## src/rtl/xreg_arb_pkg.sv

```systemverilog
// rtl/xreg_arb_pkg.sv - shared FSM encoding and width helper for the software-access arbiter
package xreg_arb_pkg;

  typedef enum logic [1:0] {
    IDLE   = 2'd0,
    ACCESS = 2'd1,
    RESP   = 2'd2
  } xreg_state_e;

  // Also reused for the requester index width: a one-entry range still needs one bit.
  function automatic int addr_w_f(input int reg_cnt);
    return (reg_cnt > 1) ? $clog2(reg_cnt) : 1;
  endfunction

endpackage

```

## src/rtl/xreg_rr_arbiter.sv

```systemverilog
// rtl/xreg_rr_arbiter.sv - round-robin requester arbiter owning the last-grant pointer
module xreg_rr_arbiter
  import xreg_arb_pkg::*;
#(
  parameter int REQ_CNT = 2,
  parameter int IDX_W   = addr_w_f(REQ_CNT)
) (
  input  logic               clk,
  input  logic               rst_n,
  input  logic [REQ_CNT-1:0] req,
  input  logic               advance,
  output logic [REQ_CNT-1:0] grant,
  output logic [IDX_W-1:0]   grant_idx
);

  logic [IDX_W-1:0] last_q;
  logic [IDX_W-1:0] hi_idx;
  logic [IDX_W-1:0] lo_idx;
  logic             hi_found;

  // Lowest requester above the pointer wins; otherwise wrap to the lowest requester overall.
  always_comb begin
    hi_found = 1'b0;
    hi_idx   = '0;
    lo_idx   = '0;
    for (int j = REQ_CNT - 1; j >= 0; j--) begin
      if (req[j]) begin
        lo_idx = IDX_W'(j);
        if (j > int'(last_q)) begin
          hi_found = 1'b1;
          hi_idx   = IDX_W'(j);
        end
      end
    end
    grant_idx = hi_found ? hi_idx : lo_idx;
    for (int j = 0; j < REQ_CNT; j++) begin
      grant[j] = req[j] && (grant_idx == IDX_W'(j));
    end
  end

  always_ff @(posedge clk or negedge rst_n) begin
    if (!rst_n) begin
      last_q <= IDX_W'(REQ_CNT - 1);
    end else if (advance && |req) begin
      last_q <= grant_idx;
    end
  end

endmodule

```

## src/rtl/xreg_sw_arbiter.sv

```systemverilog
// rtl/xreg_sw_arbiter.sv - software access controller for a register bank; XREG_ARB_ADDR_ERR_EN enables err on out-of-range access
module xreg_sw_arbiter
  import xreg_arb_pkg::*;
#(
  parameter int REQ_CNT = 2,
  parameter int REG_CNT = 8,
  parameter int DATA_W  = 32,
  parameter int ADDR_W  = addr_w_f(REG_CNT)
) (
  input  logic                      clk,
  input  logic                      rst_n,
  input  logic [REQ_CNT-1:0]        req,
  input  logic [REQ_CNT-1:0]        req_wr,
  input  logic [REQ_CNT*ADDR_W-1:0] req_addr,
  input  logic [REQ_CNT*DATA_W-1:0] req_wdata,
  output logic [REQ_CNT-1:0]        ack,
  output logic [DATA_W-1:0]         rdata,
  output logic                      err,
  output logic [REG_CNT-1:0]        reg_sw_wr,
  output logic [REG_CNT-1:0]        reg_sw_rd,
  output logic [DATA_W-1:0]         reg_wr_data,
  input  logic [REG_CNT*DATA_W-1:0] reg_rd_data
);

  localparam int         IDX_W     = addr_w_f(REQ_CNT);
  localparam logic [1:0] ST_IDLE   = IDLE;
  localparam logic [1:0] ST_ACCESS = ACCESS;
  localparam logic [1:0] ST_RESP   = RESP;

  logic [1:0]         state_q;
  logic [REQ_CNT-1:0] grant;
  logic [IDX_W-1:0]   grant_idx;
  logic [IDX_W-1:0]   gnt_q;
  logic               wr_q;
  logic               hit_q;
  logic [ADDR_W-1:0]  addr_q;
  logic               sel_wr;
  logic [ADDR_W-1:0]  sel_addr;
  logic [DATA_W-1:0]  sel_wdata;
  logic [REG_CNT-1:0] addr_oh;
  logic [DATA_W-1:0]  rd_sel;
  logic [REQ_CNT-1:0] ack_nxt;
  logic               advance;

  assign advance = (state_q == ST_IDLE);

  xreg_rr_arbiter #(
    .REQ_CNT (REQ_CNT),
    .IDX_W   (IDX_W)
  ) u_rr (
    .clk       (clk),
    .rst_n     (rst_n),
    .req       (req),
    .advance   (advance),
    .grant     (grant),
    .grant_idx (grant_idx)
  );

  always_comb begin
    sel_wr    = 1'b0;
    sel_addr  = '0;
    sel_wdata = '0;
    for (int j = 0; j < REQ_CNT; j++) begin
      if (grant[j]) begin
        sel_wr    = req_wr[j];
        sel_addr  = req_addr[j*ADDR_W +: ADDR_W];
        sel_wdata = req_wdata[j*DATA_W +: DATA_W];
      end
    end
    // An out-of-range index matches no register, so it naturally raises no strobe.
    for (int r = 0; r < REG_CNT; r++) begin
      addr_oh[r] = (sel_addr == ADDR_W'(r));
    end
  end

  always_comb begin
    rd_sel = '0;
    for (int r = 0; r < REG_CNT; r++) begin
      if (addr_q == ADDR_W'(r)) rd_sel = reg_rd_data[r*DATA_W +: DATA_W];
    end
    for (int j = 0; j < REQ_CNT; j++) begin
      ack_nxt[j] = (gnt_q == IDX_W'(j));
    end
  end

  always_ff @(posedge clk or negedge rst_n) begin
    if (!rst_n) begin
      state_q     <= ST_IDLE;
      gnt_q       <= '0;
      wr_q        <= 1'b0;
      hit_q       <= 1'b0;
      addr_q      <= '0;
      ack         <= '0;
      rdata       <= '0;
      reg_sw_wr   <= '0;
      reg_sw_rd   <= '0;
      reg_wr_data <= '0;
    end else begin
      case (state_q)
        ST_IDLE: begin
          if (|req) begin
            gnt_q       <= grant_idx;
            wr_q        <= sel_wr;
            addr_q      <= sel_addr;
            hit_q       <= |addr_oh;
            reg_wr_data <= sel_wdata;
            reg_sw_wr   <= sel_wr ? addr_oh : '0;
            reg_sw_rd   <= sel_wr ? '0 : addr_oh;
            state_q     <= ST_ACCESS;
          end
        end
        ST_ACCESS: begin
          reg_sw_wr <= '0;
          reg_sw_rd <= '0;
          // Sampled on the same edge that applies read side effects, so the pre-clear value returns.
          rdata     <= (!wr_q && hit_q) ? rd_sel : '0;
          ack       <= ack_nxt;
          state_q   <= ST_RESP;
        end
        ST_RESP: begin
          ack     <= '0;
          state_q <= ST_IDLE;
        end
        default: state_q <= ST_IDLE;
      endcase
    end
  end

`ifdef XREG_ARB_ADDR_ERR_EN
  always_ff @(posedge clk or negedge rst_n) begin
    if (!rst_n) begin
      err <= 1'b0;
    end else if (state_q == ST_ACCESS) begin
      err <= !hit_q;
    end
  end
`else
  assign err = 1'b0;
`endif

endmodule

```

## config.mk

```make
export PLATFORM = asap7
export DESIGN_NAME = xreg_sw_arbiter
export DESIGN_NICKNAME = d
export VERILOG_FILES = /design/src/rtl/xreg_arb_pkg.sv /design/src/rtl/xreg_rr_arbiter.sv /design/src/rtl/xreg_sw_arbiter.sv
export SDC_FILE = /design/constraint.sdc
export NUM_CORES = 1
export LEC_CHECK = 0
export BUFFER_PORTS_ARGS = -buffer_cell BUFx3_ASAP7_75t_R
export CELL_PAD_IN_SITES_DETAIL_PLACEMENT = 1
export CELL_PAD_IN_SITES_GLOBAL_PLACEMENT = 1
export CORE_MARGIN = 0.5
export CORE_UTILIZATION = 34
export CORNER = WC
export DETAILED_ROUTE_END_ITERATION = 8
export GPL_TIMING_DRIVEN = 0
export PLACE_DENSITY = 0.94
export SETUP_SLACK_MARGIN = 5.0
export SYNTH_ARGS = -nofsm -noshare
export SYNTH_HDL_FRONTEND = slang
export SYNTH_SLANG_ARGS = --single-unit
```

## constraint.sdc

```tcl
# times in ps, capacitances in fF
create_clock -name clk -period 488 [get_ports clk]
set_clock_uncertainty 20 [all_clocks]
set_input_delay 73.2 -clock clk [delete_from_list [all_inputs] [get_ports clk]]
set_output_delay 73.2 -clock clk [all_outputs]
set_load 2 [all_outputs]
```

# [After elaboration in Yosys (flattened, before gate mapping)]
# Index checks and enable logic that the tools add are counted.
[totals] out_inout_bits=83 ff_bits=91 input_bits=332
[op_classes] n_mux=29 n_bitwise=2 magnitude_cmp=1 n_reduce_logical=14 n_eq_ne=17
[ops] op="$mux 32" n=11
[ops] op="$mux 8" n=4
[ops] op="$pmux 8 s2" n=2
[ops] op="$eq 3x3->1 const B" n=8
[ops] op="$eq 3x2->1 const B" n=4
[ops] op="$pmux 2 s2" n=2
[ops] op="$reduce_or 8->1" n=1
[ops] op="$mux 1" n=7
[ops] op="$eq 3x1->1 const B" n=2
[ops] op="$logic_not 3->1" n=2
[ops] op="$mux 3" n=2
[ops] op="$logic_and 1x1->1" n=4
[ops] op="$reduce_and 2->1" n=2
[ops] op="$reduce_bool 2->1" n=2
[ops] op="$eq 2x1->1 const B" n=1
[ops] op="$eq 2x2->1 const B" n=1
[ops] op="$logic_not 2->1" n=1
[ops] op="$mux 2" n=1
[ops] op="$ne 2x2->1 const B" n=1
[ops] op="$not 1->1" n=2
[ops] op="$reduce_or 2->1" n=1
[ops] op="$gt 1x1->1 const A" n=1
[ops] op="$logic_not 1->1" n=1

# [Depth between registers and ports, before layout]
# Gate-level depths: netlist of the first run.
[logic_depth] depth_word=12 ltp_mapped=9 ltp_nobuf=6

# [Cells and area by module]
# Synthesis of the first run repeated with hierarchy kept, for this count alone.
[unflattened] cells_unflattened=736 area_unflattened_um2=99.290
[modules_own_cells] module="xreg_sw_arbiter" area_per_inst_um2=98.240 instances=1 cells_per_inst=727
[modules_own_cells] module="xreg_rr_arbiter" area_per_inst_um2=1.050 instances=1 cells_per_inst=9

# [Worst setup path after synthesis of the first run]
# OpenSTA, ideal clock, no wires.
[synth_path] kind="reg2reg" start="register state_q[0]" end="register rdata[12]" setup_ps=33.3 path_buffers=3 path_slack_ps=56.2 stages_incl_launch_ff=7 synth_period_minus_slack_ps=431.8 arrival_ps=378.6 required_ps=434.7 path_cell_list="DFFASRHQNx1 INVx1 AND4x1 BUFx2 BUFx2 AO32x1 BUFx2"
[synth_via] elab_chain_len=1
[synth_rtl] item="start, declared" line_no="xreg_sw_arbiter.sv:30" text="logic [1:0] state_q;"
[synth_rtl] item="start signal, assigned" line_no="xreg_sw_arbiter.sv:88" text="state_q <= ST_IDLE;"
[synth_rtl] item="start signal, assigned" line_no="xreg_sw_arbiter.sv:109" text="state_q <= ST_ACCESS;"
[synth_rtl] item="start signal, assigned" line_no="xreg_sw_arbiter.sv:118" text="state_q <= ST_RESP;"
[synth_rtl] item="$eq 2x1->1" line_no="xreg_sw_arbiter.sv:99" text="case (state_q)"
[synth_rtl] item="end signal, assigned" line_no="xreg_sw_arbiter.sv:116" text="rdata <= (!wr_q && hit_q) ? rd_sel : '0;"
[synth_rtl] item="end, declared" line_no="xreg_sw_arbiter.sv:17" text="output logic [DATA_W-1:0] rdata,"
# Every way passes these cells.
# A chain may end at the register's enable or synchronous reset.

# [Worst setup path in the final report of the first run]
[layout_path] start="register addr_q[1]" end="register rdata[28]"
[layout_via] elab_chain_len=10 elab_cells_between_ends=17 cone_classes="7 x eq/ne; 9 x mux; 1 x reduce/logical"
[layout_rtl] item="start, declared" line_no="xreg_sw_arbiter.sv:36" text="logic [ADDR_W-1:0] addr_q;"
[layout_rtl] item="start signal, assigned" line_no="xreg_sw_arbiter.sv:104" text="addr_q <= sel_addr;"
[layout_rtl] item="$logic_not 3->1" line_no="xreg_sw_arbiter.sv:79" text="if (addr_q == ADDR_W'(r)) rd_sel = reg_rd_data[r*DATA_W +: DATA_W];"
[layout_rtl] item="$mux 32 (7 in a row)" line_no="xreg_sw_arbiter.sv:79"
[layout_rtl] item="$mux 32 *" line_no="xreg_sw_arbiter.sv:79"
[layout_rtl] item="$mux 32 *" line_no="xreg_sw_arbiter.sv:116"
# Every way passes the cells marked *; elsewhere a longest branch is shown, timed or not.

==> flow_summary_export.csv, run 1 <==
group,metric,value,unit
global_route,grt_pass1_wl,5783,um
worst_setup_path,r2r-start,"addr_q[1]$_DFFE_PN0P_",
global_route,grt_max_degree,34,
hold_path,worst_hold_path.endpoint,"reg_sw_wr[5]$_DFFE_PN0P_",
synth,synth_comb_area_leader,"compound AO/OA/AOI/OAI gates",
worst_setup_path,path_delay_family,"compound AO/OA/AOI/OAI gates",
detailed_routing,first_pass_iters,4,
worst_setup_path,crit_fanout,10,
detailed_routing,vias_per_cell,7.334,
sta,fin_crit,470.1,ps
hold_path,min_from,"req_addr[2]",
clock_network,cts.clk_slew.worst_paths,45,ps
detailed_routing,postRouteAntennaNets,0,
synth,syn_area,93.60,um^2
clock_network,cts_tree,"done",
sta,period_share,96.34,%
worst_setup_path,critPathArrivalTime,543,ps
synth,synthCells,704,
worst_setup_path,cp_slowest_cell,"DFFASRHQNx1",
final_layout,syn_to_final_growth,54.95,%
power,ir_drop,5608,uV
floorplan,pin_count,415,
flow_run,drv_cap,0,
worst_setup_path,cp-start-kind,"flip-flop",
floorplan,core_area,272.2,um^2
sta,finalSetupViolCount,0,
final_layout,n_fill_cell,2040,
worst_setup_path,crit_type,"reg -> reg",
sta,hold_viol,0,
place,globalplace.congestion,0.6018,
place,place_inst,1330,
final_layout,drive_above_1_share,60.05,%
synth,synth-simple-area-share,10.73,%
clock_network,cts_buffers,9,
worst_setup_path,cp_cell_sequence,"BUFx3 > BUFx3 > BUFx2 > AND2x2 > AO21x1 > AO21x1 > AO21x1 > AO221x1",
power,powerDensity,9374,mW/mm^2
synth,ys_seq_area_share,36.85,%
sta,whs,7.792,ps
worst_setup_path,cpPeakStageDelay,116,ps
final_layout,diodes,0,
worst_setup_path,cpMostUsedCell,"AO21x1",
place,dp_hpwl,3040,um
worst_setup_path,r2r_setup_slack,18,ps
floorplan,die_w,17.59,um
clock_network,clockRootBuffer,"BUFx4",
global_route,grt_use_total,15.52,%
detailed_routing,drtIter0Drc,238,
worst_setup_path,cp_num_buf_inv,3,
clock_network,worstSkewPairLatency,98,ps
synth,synth_compound_area_share,40.31,%
floorplan,die_h,17.59,um
floorplan,dieArea,309.5,um^2
clock_network,clockBufferDepth,2,
synth,ys_ff_latch,91,
sta,fmax,2.127,GHz
synth,synthAdderAreaFrac,0,%
synth,synth_area_per_cell,0.1330,um^2
floorplan,fp-row-count,61,
clock_network,htree_levels,3,
floorplan,start_util,34.39,%
power,leakage,1709,nW
worst_setup_path,r2r_cells,8,
sta,maxSlewViolCount,0,
worst_setup_path,cp-end-kind,"flip-flop",
global_route,grt_pass1_vias,10250,
final_layout,final_cells,1421,
worst_setup_path,r2r-end,"rdata[28]$_DFFE_PN0P_",
final_layout,nets,1628,
sta,worst_pin_slew,200.7,ps
synth,synth_xor_area_share,0.1713,%
sta,rsz0062_at_grt,"no",
worst_setup_path,cp_data_required_time,561,ps
synth,ys_types,33,
hold_path,min_path_type,"in -> reg",
detailed_routing,vias,10420,
global_route,overflow,0,
clock_network,cts.sinks,91,
hold_path,hold_depth,3,
place,io_buffers,412,
detailed_routing,drt-total-wl,4067,um
worst_setup_path,worstSetupStartpoint,"addr_q[1]$_DFFE_PN0P_",
outcome,status,"completed",
detailed_routing,drc_errors,0,
detailed_routing,wire_per_inst,2.862,um
synth,ys_warn_count,1,
sta,slew_headroom,37.29,%
## power by group
part | internal, W | switching, W | total [W] | leakage [nW]
Combinational | 0.000522 | 0.000465 | 0.000988 | 1490
Clock | 0.0000409 | 0.0000610 | 0.000102 | 27.0
Sequential | 0.000242 | 0.0000274 | 0.000270 | 196
Total | 0.000805 | 0.000553 | 0.00136 | 1710
## repair_timing
item,in CTS,in global routing
resized for setup,0,1
hold buffers,67,3
hold endpoints to repair,59,3
setup buffers,4,3
endpoints found under the setup margin,22,30
## through the flow
stage                     setup WS, ps  setup TNS (ps)  instance area [um^2]  total power (W)  utilization (%)
after detailed placement        -8.966          -71.37                 137.8         0.001188            50.63
after global placement          -5.369          -47.15                 137.1         0.001172            50.39
final                            17.86               0                 145.0         0.001360            53.29
after CTS                        11.11               0                 144.6         0.001334            53.12
after global routing             10.14               0                 145.0         0.001404            53.29
after floorplan                  56.16               0                 97.54        0.0009298                -
## metal layers
metal / routed length [um] / part of all wire, % / track usage, %
M7: 0 / 0 / 0
M6: 0 / 0 / 0
M5: 299 / 7.4 / 6.587
M4: 584 / 14 / 6.795
M3: 1947 / 48 / 31.57
M2: 1235 / 30 / 31.38
## layout make-up
| type | count | area (um^2) | area share, % |
|---|---|---|---|
| tap | 122 | 3.558 | 2.453 |
| inverter | 93 | 4.184 | 2.885 |
| timing repair buffer | 491 | 42.35 | 29.20 |
| buffer | 83 | 6.911 | 4.765 |
| tie | 92 | 4.024 | 2.774 |
| sequential | 91 | 34.50 | 23.78 |
| clock buffer | 11 | 1.298 | 0.8947 |
| multi-input combinational | 435 | 47.94 | 33.05 |
| clock inverter | 3 | 0.2770 | 0.1910 |
## synth_stat cells
library cell / n / area share [%]
AO21x1: 109 / 10
DFFASRHQNx1: 91 / 37
INVx1: 89 / 4.2
BUFx2: 59 / 4.6
AND2x2: 57 / 5.3
OA211x2: 36 / 4.5
OA21x2: 35 / 3.8
AO222x2: 32 / 6.0
AO221x1: 30 / 4.7
AND3x1: 21 / 2.0
AO22x1: 21 / 2.9
AO32x1: 20 / 2.5
OA22x2: 16 / 2.5
BUFx3: 15 / 1.4
OAI22x1: 12 / 1.9
OR3x1: 10 / 0.93
BUFx6f: 8 / 1.2
OR2x2: 8 / 0.75
NAND2x1: 7 / 0.65
OAI21x1: 6 / 0.75
OR4x1: 4 / 0.44
AOI22x1: 3 / 0.47
AND4x1: 2 / 0.22
INVx2: 2 / 0.12
INVx4: 2 / 0.19
NOR2x1: 2 / 0.19
AND2x4: 1 / 0.16
AO33x2: 1 / 0.16
BUFx4f: 1 / 0.12
OR3x2: 1 / 0.11
TIEHIx1: 1 / 0.047
TIELOx1: 1 / 0.047
XNOR2x2: 1 / 0.17
## worst min-delay path: stages
cell and delay (ps):
BUFx3 23, AOI22x1 37, OAI22x1 22
## how the worst max path moves through the flow
stage,depth (start not counted),endpoint
after global routing,8,rdata[28]$_DFFE_PN0P_
after global placement,6,rdata[21]$_DFFE_PN0P_
after floorplan,6,rdata[12]$_DFFE_PN0P_
after CTS,7,reg_wr_data[24]$_DFFE_PN0P_
final,8,rdata[28]$_DFFE_PN0P_
after detailed placement,6,rdata[15]$_DFFE_PN0P_
## state kept, by name, indices dropped and copies added (netlist names)
| register | cells |
|---|---|
| ack | 2 |
| reg_sw_rd | 8 |
| reg_wr_data | 32 |
| state_q | 2 |
| u_rr.last_q | 1 |
| hit_q | 1 |
| rdata | 32 |
| reg_sw_wr | 8 |
| addr_q | 3 |
| gnt_q | 1 |
| wr_q | 1 |
## layout by cell type, fill, tap and decap left out, types with 4 or more instances in the layout
cell type | Yosys | routed
AO222x2 | 32 | 32
BUFx2 | 59 | 132
TIEHIx1 | 1 | 91
OR3x1 | 10 | 10
DFFASRHQNx1 | 91 | 91
AND3x1 | 21 | 21
OR2x2 | 8 | 8
OAI21x1 | 6 | 6
NAND2x1 | 7 | 7
OA22x2 | 16 | 16
OAI22x1 | 12 | 12
BUFx3 | 15 | 430
AO32x1 | 20 | 20
OR4x1 | 4 | 4
INVx1 | 89 | 89
AO22x1 | 21 | 21
AND2x2 | 57 | 57
BUFx4 | 0 | 10
AO221x1 | 30 | 30
AO21x1 | 109 | 109
BUFx6f | 8 | 8
OA21x2 | 35 | 35
OA211x2 | 36 | 36
## cell families after synthesis
| group | Yosys count |
|---|---|
| AOI/OAI and AO/OA | 321 |
| DFF | 91 |
| xor gates and xnor gates | 1 |
| and+or+nand+nor | 113 |
| other | 2 |
| buffers and inverters | 176 |
(Power assumes the default switching activity.)
==> inputs of run 2 (changes only) <==
Settings changed: PLACE_DENSITY 0.94 to unset, PLACE_DENSITY_LB_ADDON set to 0.2.
==> flow_summary_export.csv, run 2 (synthesis gave the netlist of run 1 again) <==
group,metric,value,unit
global_route,grt_pass1_wl,5335,um
power,p_sw_share,40.61,%
worst_setup_path,cp_cell_sequence,"BUFx3 > INVx2 > BUFx2 > BUFx2 > AO22x1 > AO21x1 > AO32x1 > BUFx2",
worst_setup_path,path_delay_family,"buffers and inverters",
worst_setup_path,cpPeakStageDelay,93,ps
power,pwr-share-clk,8.4,%
sta,fin_crit,456.8,ps
final_layout,most-common-layout-cells,"BUFx3, BUFx2, AO21x1",
power,combPwrFrac,71.9,%
worst_setup_path,cp_data_required_time,543,ps
place,placed_area,137.8,um^2
clock_network,cts_tree,"done",
worst_setup_path,cp-end-kind,"flip-flop",
floorplan,dieArea,309.5,um^2
worst_setup_path,cp_num_buf_inv,5,
place,dp_hpwl,2917,um
detailed_routing,wire_per_inst,2.565,um
outcome,status,"completed",
clock_network,clockRootBuffer,"BUFx4",
worst_setup_path,critPathArrivalTime,512,ps
detailed_routing,drc_errors,0,
power,leakage,1715,nW
detailed_routing,first_pass_iters,4,
final_layout,drive_above_1_share,60.20,%
place,globalplace.congestion,0.5843,
final_layout,syn_to_final_growth,56.04,%
floorplan,fp-row-count,61,
power,p_sw,0.0005466,W
clock_network,cts_buffers,9,
worst_setup_path,crit_type,"reg -> reg",
power,ir_drop,4862,uV
worst_setup_path,cpMostUsedCell,"BUFx2",
floorplan,die_w,17.59,um
final_layout,n_fill_cell,2086,
sta,fmax,2.189,GHz
sta,tns,0,ps
worst_setup_path,crit_fanout,10,
sta,whs,9.437,ps
global_route,overflow,0,
global_route,grt_use_total,14.07,%
final_layout,nets,1631,
global_route,grt_pass1_vias,9893,
power,p_total,0.001346,W
power,intPower,0.0007975,W
power,power_frac_seq,19.7,%
sta,finalSetupViolCount,0,
sta,rsz0062_at_grt,"no",
clock_network,htree_levels,3,
place,io_buffers,412,
sta,period_share,93.61,%
flow_run,drv_cap,0,
detailed_routing,vias_per_cell,7.091,
final_layout,diodes,0,
clock_network,cts.clk_slew.worst_paths,51,ps
global_route,grt_max_degree,39,
detailed_routing,vias,10110,
floorplan,die_h,17.59,um
floorplan,core_area,272.2,um^2
detailed_routing,drtIter0Drc,275,
power,powerDensity,9213,mW/mm^2
sta,worst_pin_slew,178.7,ps
sta,maxSlewViolCount,0,
clock_network,clockBufferDepth,2,
sta,hold_viol,0,
worst_setup_path,cp_slowest_cell,"DFFASRHQNx1",
floorplan,pin_count,415,
worst_setup_path,cp-start-kind,"flip-flop",
sta,slew_headroom,44.16,%
detailed_routing,postRouteAntennaNets,0,
final_layout,top_regs,"rdata: 32 flops, reg_wr_data: 32 flops",
worst_setup_path,r2r_setup_slack,31,ps
clock_network,cts.sinks,91,
detailed_routing,drt-total-wl,3657,um
final_layout,final_util,53.67,%
clock_network,worstSkewPairLatency,100,ps
floorplan,start_util,34.39,%
final_layout,layout_commonest_cell,"BUFx3",
hold_path,min_path_type,"in -> reg",
final_layout,finalInstanceArea,146.1,um^2
run 2: changes by cell type in the layout (fill, tap and decap cells not counted), sizes merged:
cell and change:
BUF +1, CKINVDC +3, INV +1
run 2: per-layer routing:
metal  track usage, %  share of wire [%]  wire (um)  up-vias
M4              7.255                 13        489      240
M5              5.762                7.0        257        4
M7                  0                  0          0        -
M3              26.85                 45       1632      785
M1                  -                  -          -     3687
M6                  0                  0          0        0
M2              29.76                 35       1278     5396
run 2: timing repair:
action,4_1_cts,5_1_grt
hold endpoints to repair,63,5
resized for setup,0,1
setup endpoints to repair,10,47
hold buffers,69,4
setup buffers,1,6
run 2: tightest hold or removal path, stage by stage:
cell and delay (ps):
BUFx3 21, OA21x2 33, AO221x1 34
run 2: area by class of cell:
cell class              count  area, um^2  share of cell area, %
flip-flops and latches     91       34.50                  23.62
clock buffers               9      0.9185                 0.6289
clock inverters             7       1.487                  1.018
plain buffers              83       6.911                  4.731
tie cells                  92       4.024                  2.755
repair buffers            494       42.54                  29.13
multi-input cells         435       47.94                  32.82
inverters                  93       4.184                  2.865
well taps                 122       3.558                  2.436
run 2: power by group through the flow:
stage	sequential [W]	combinational [W]	clock, W
6_report	0.000265	0.000968	0.000113
5_1_grt	0.000268	0.00101	0.000119
4_1_cts	0.000268	0.000952	0.000114
3_5_place_dp	0.000274	0.000908	0
3_3_place_gp	0.000273	0.000903	0
2_1_floorplan	0.000270	0.000660	0
run 2: path summary, 6_finish.rpt:
| check | end | start | cells past startpoint |
|---|---|---|---|
| worst max-delay path | rdata[17]$_DFFE_PN0P_ | addr_q[1]$_DFFE_PN0P_ | 8 |
| worst min-delay path | rdata[24]$_DFFE_PN0P_ | reg_rd_data[184] | 3 |
| worst max register to register | rdata[17]$_DFFE_PN0P_ | addr_q[1]$_DFFE_PN0P_ | 8 |
| worst min register to register | hit_q$_DFFE_PN0P_ | hit_q$_DFFE_PN0P_ | 1 |
| max in group asynchronous | rdata[26]$_DFFE_PN0P_ | rst_n | 5 |
| min in group asynchronous | reg_wr_data[5]$_DFFE_PN0P_ | rst_n | 4 |
run 2: per-stage QoR:
step                      instances  setup slack [ps]
after floorplan                 794             56.16
after global placement         1328            -7.073
after detailed placement       1330            -9.365
after CTS                      1416             7.403
after global routing           1426             16.64
final                          1426             31.17
==> inputs of run 3 (changes only) <==
Settings changed: PLACE_DENSITY_LB_ADDON 0.2 to 0.1.
==> flow_summary_export.csv, run 3 (synthesis gave the netlist of run 1 again) <==
group,metric,value,unit
worst_setup_path,cpPeakStageDelay,131,ps
sta,period_share,97.76,%
global_route,grt_pass1_vias,9648,
sta,hold_viol,0,
place,dp_hpwl,2899,um
final_layout,syn_to_final_growth,55.51,%
worst_setup_path,cp-start-kind,"flip-flop",
floorplan,start_util,34.39,%
floorplan,fp-row-count,61,
sta,slew_headroom,33.77,%
flow_run,drv_cap,0,
detailed_routing,first_pass_iters,4,
global_route,grt_use_total,13.94,%
power,ir_drop,5273,uV
worst_setup_path,cp_cell_sequence,"BUFx2 > OR3x2 > BUFx3 > OA21x2 > OA211x2 > AO221x1",
place,globalplace.congestion,0.5966,
final_layout,nets,1627,
floorplan,pin_count,415,
worst_setup_path,crit_type,"reg -> reg",
clock_network,clockBufferDepth,2,
power,combPwrFrac,72.0,%
final_layout,drive_above_1_share,60.08,%
place,placed_area,137.8,um^2
global_route,grt_pass1_wl,5285,um
power,pwr-share-clk,8.2,%
detailed_routing,vias_per_cell,7.030,
sta,whs,6.227,ps
sta,rsz0062_at_grt,"yes",
worst_setup_path,cp_data_required_time,562,ps
detailed_routing,drt-total-wl,3628,um
power,intPower,0.0008015,W
sta,maxSlewViolCount,0,
detailed_routing,drc_errors,0,
final_layout,diodes,0,
hold_path,min_path_type,"in -> reg",
global_route,overflow,0,
floorplan,die_h,17.59,um
sta,worst_pin_slew,211.9,ps
clock_network,clockRootBuffer,"BUFx4",
clock_network,cts.sinks,91,
place,io_buffers,412,
sta,finalSetupViolCount,0,
worst_setup_path,cp-end-kind,"flip-flop",
outcome,status,"completed",
power,leakage,1710,nW
worst_setup_path,r2r_cells,6,
floorplan,core_area,272.2,um^2
global_route,grt_max_degree,33,
clock_network,cts.clk_slew.worst_paths,46,ps
detailed_routing,postRouteAntennaNets,0,
final_layout,top_regs,"rdata: 32 flops, reg_wr_data: 32 flops",
power,power_frac_seq,19.9,%
power,p_sw,0.0005368,W
final_layout,layout_commonest_cell,"BUFx3",
worst_setup_path,crit_fanout,10,
hold_path,hold_depth,3,
power,powerDensity,9205,mW/mm^2
sta,fmax,2.096,GHz
floorplan,die_w,17.59,um
clock_network,htree_levels,3,
sta,fin_crit,477.1,ps
final_layout,most-common-layout-cells,"BUFx3, BUFx2, AO21x1",
floorplan,dieArea,309.5,um^2
worst_setup_path,cp_slowest_cell,"DFFASRHQNx1",
power,p_sw_share,40.06,%
clock_network,worstSkewPairLatency,99,ps
detailed_routing,vias,9997,
clock_network,cts_buffers,9,
final_layout,finalInstanceArea,145.6,um^2
power,p_total,0.001340,W
detailed_routing,drtIter0Drc,294,
detailed_routing,wire_per_inst,2.551,um
clock_network,cts_tree,"done",
worst_setup_path,critPathArrivalTime,551,ps
## run 3: power by group through the flow
stage | sequential [W] | clock (W) | combinational, W
final | 0.000266 | 0.000109 | 0.000964
after global placement | 0.000273 | 0 | 0.000902
after detailed placement | 0.000274 | 0 | 0.000907
after global routing | 0.000269 | 0.000116 | 0.00101
after CTS | 0.000268 | 0.000112 | 0.000954
after floorplan | 0.000270 | 0 | 0.000660
## run 3: worst max-delay path: cells and delay by family, from the launching register on
| family | cells | cell delay, ps |
|---|---|---|
| AND/OR/NAND/NOR | 1 | 71 |
| flip-flops | 1 | 131 |
| AO/OA/AOI/OAI | 3 | 145 |
| buffers and inverters | 2 | 104 |
## run 3: layout make-up
type	instances	area (um^2)
Multi-Input combinational cell	435	47.94
Buffer	83	6.911
Clock inverter	6	1.123
Inverter	93	4.184
Fill cell	2089	126.6
Sequential cell	91	34.50
Timing Repair Buffer	490	42.24
Tap cell	122	3.558
Clock buffer	10	1.094
Tie cell	92	4.024
## run 3: through the flow
stage | setup WS [ps] | instances | utilization, % | setup TNS [ps]
detailed placement | -7.372 | 1330 | 50.63 | -65.59
finish | 10.93 | 1422 | 53.49 | 0
global route | 0.006495 | 1422 | 53.49 | 0
CTS | 6.573 | 1414 | 53.27 | 0
global placement | -6.531 | 1328 | 50.39 | -61.00
floorplan | 56.16 | 794 | - | 0
## run 3: final timing paths
check                                             end                startpoint  slack, ps
min in group asynchronous  reg_wr_data[7]$_DFFE_PN0P_                     rst_n         20
max reg2reg                     rdata[20]$_DFFE_PN0P_     addr_q[1]$_DFFE_PN0P_         11
max                             rdata[20]$_DFFE_PN0P_     addr_q[1]$_DFFE_PN0P_         11
min reg2reg                  reg_sw_rd[3]$_DFFE_PN0P_  reg_sw_rd[3]$_DFFE_PN0P_         61
min                          reg_sw_wr[5]$_DFFE_PN0P_               req_addr[5]          6
max in group asynchronous       rdata[30]$_DFFE_PN0P_                     rst_n        323
## run 3: timing repair
item | CTS | global route
setup endpoints to repair | 13 | 42
setup buffers | 1 | 6
gates resized for setup | 0 | 1
hold endpoints to repair | 62 | 1
hold buffers | 67 | 2
## run 3: routing by layer
metal	part of all wire [%]	GRT usage (%)	up-vias	wire (um)
M2	35	30.85	5260	1267
M6	0	0	0	0
M5	7.8	6.174	0	283
M1	-	-	3679	-
M3	43	25.67	819	1575
M7	0	0	-	0
M4	14	6.500	239	501
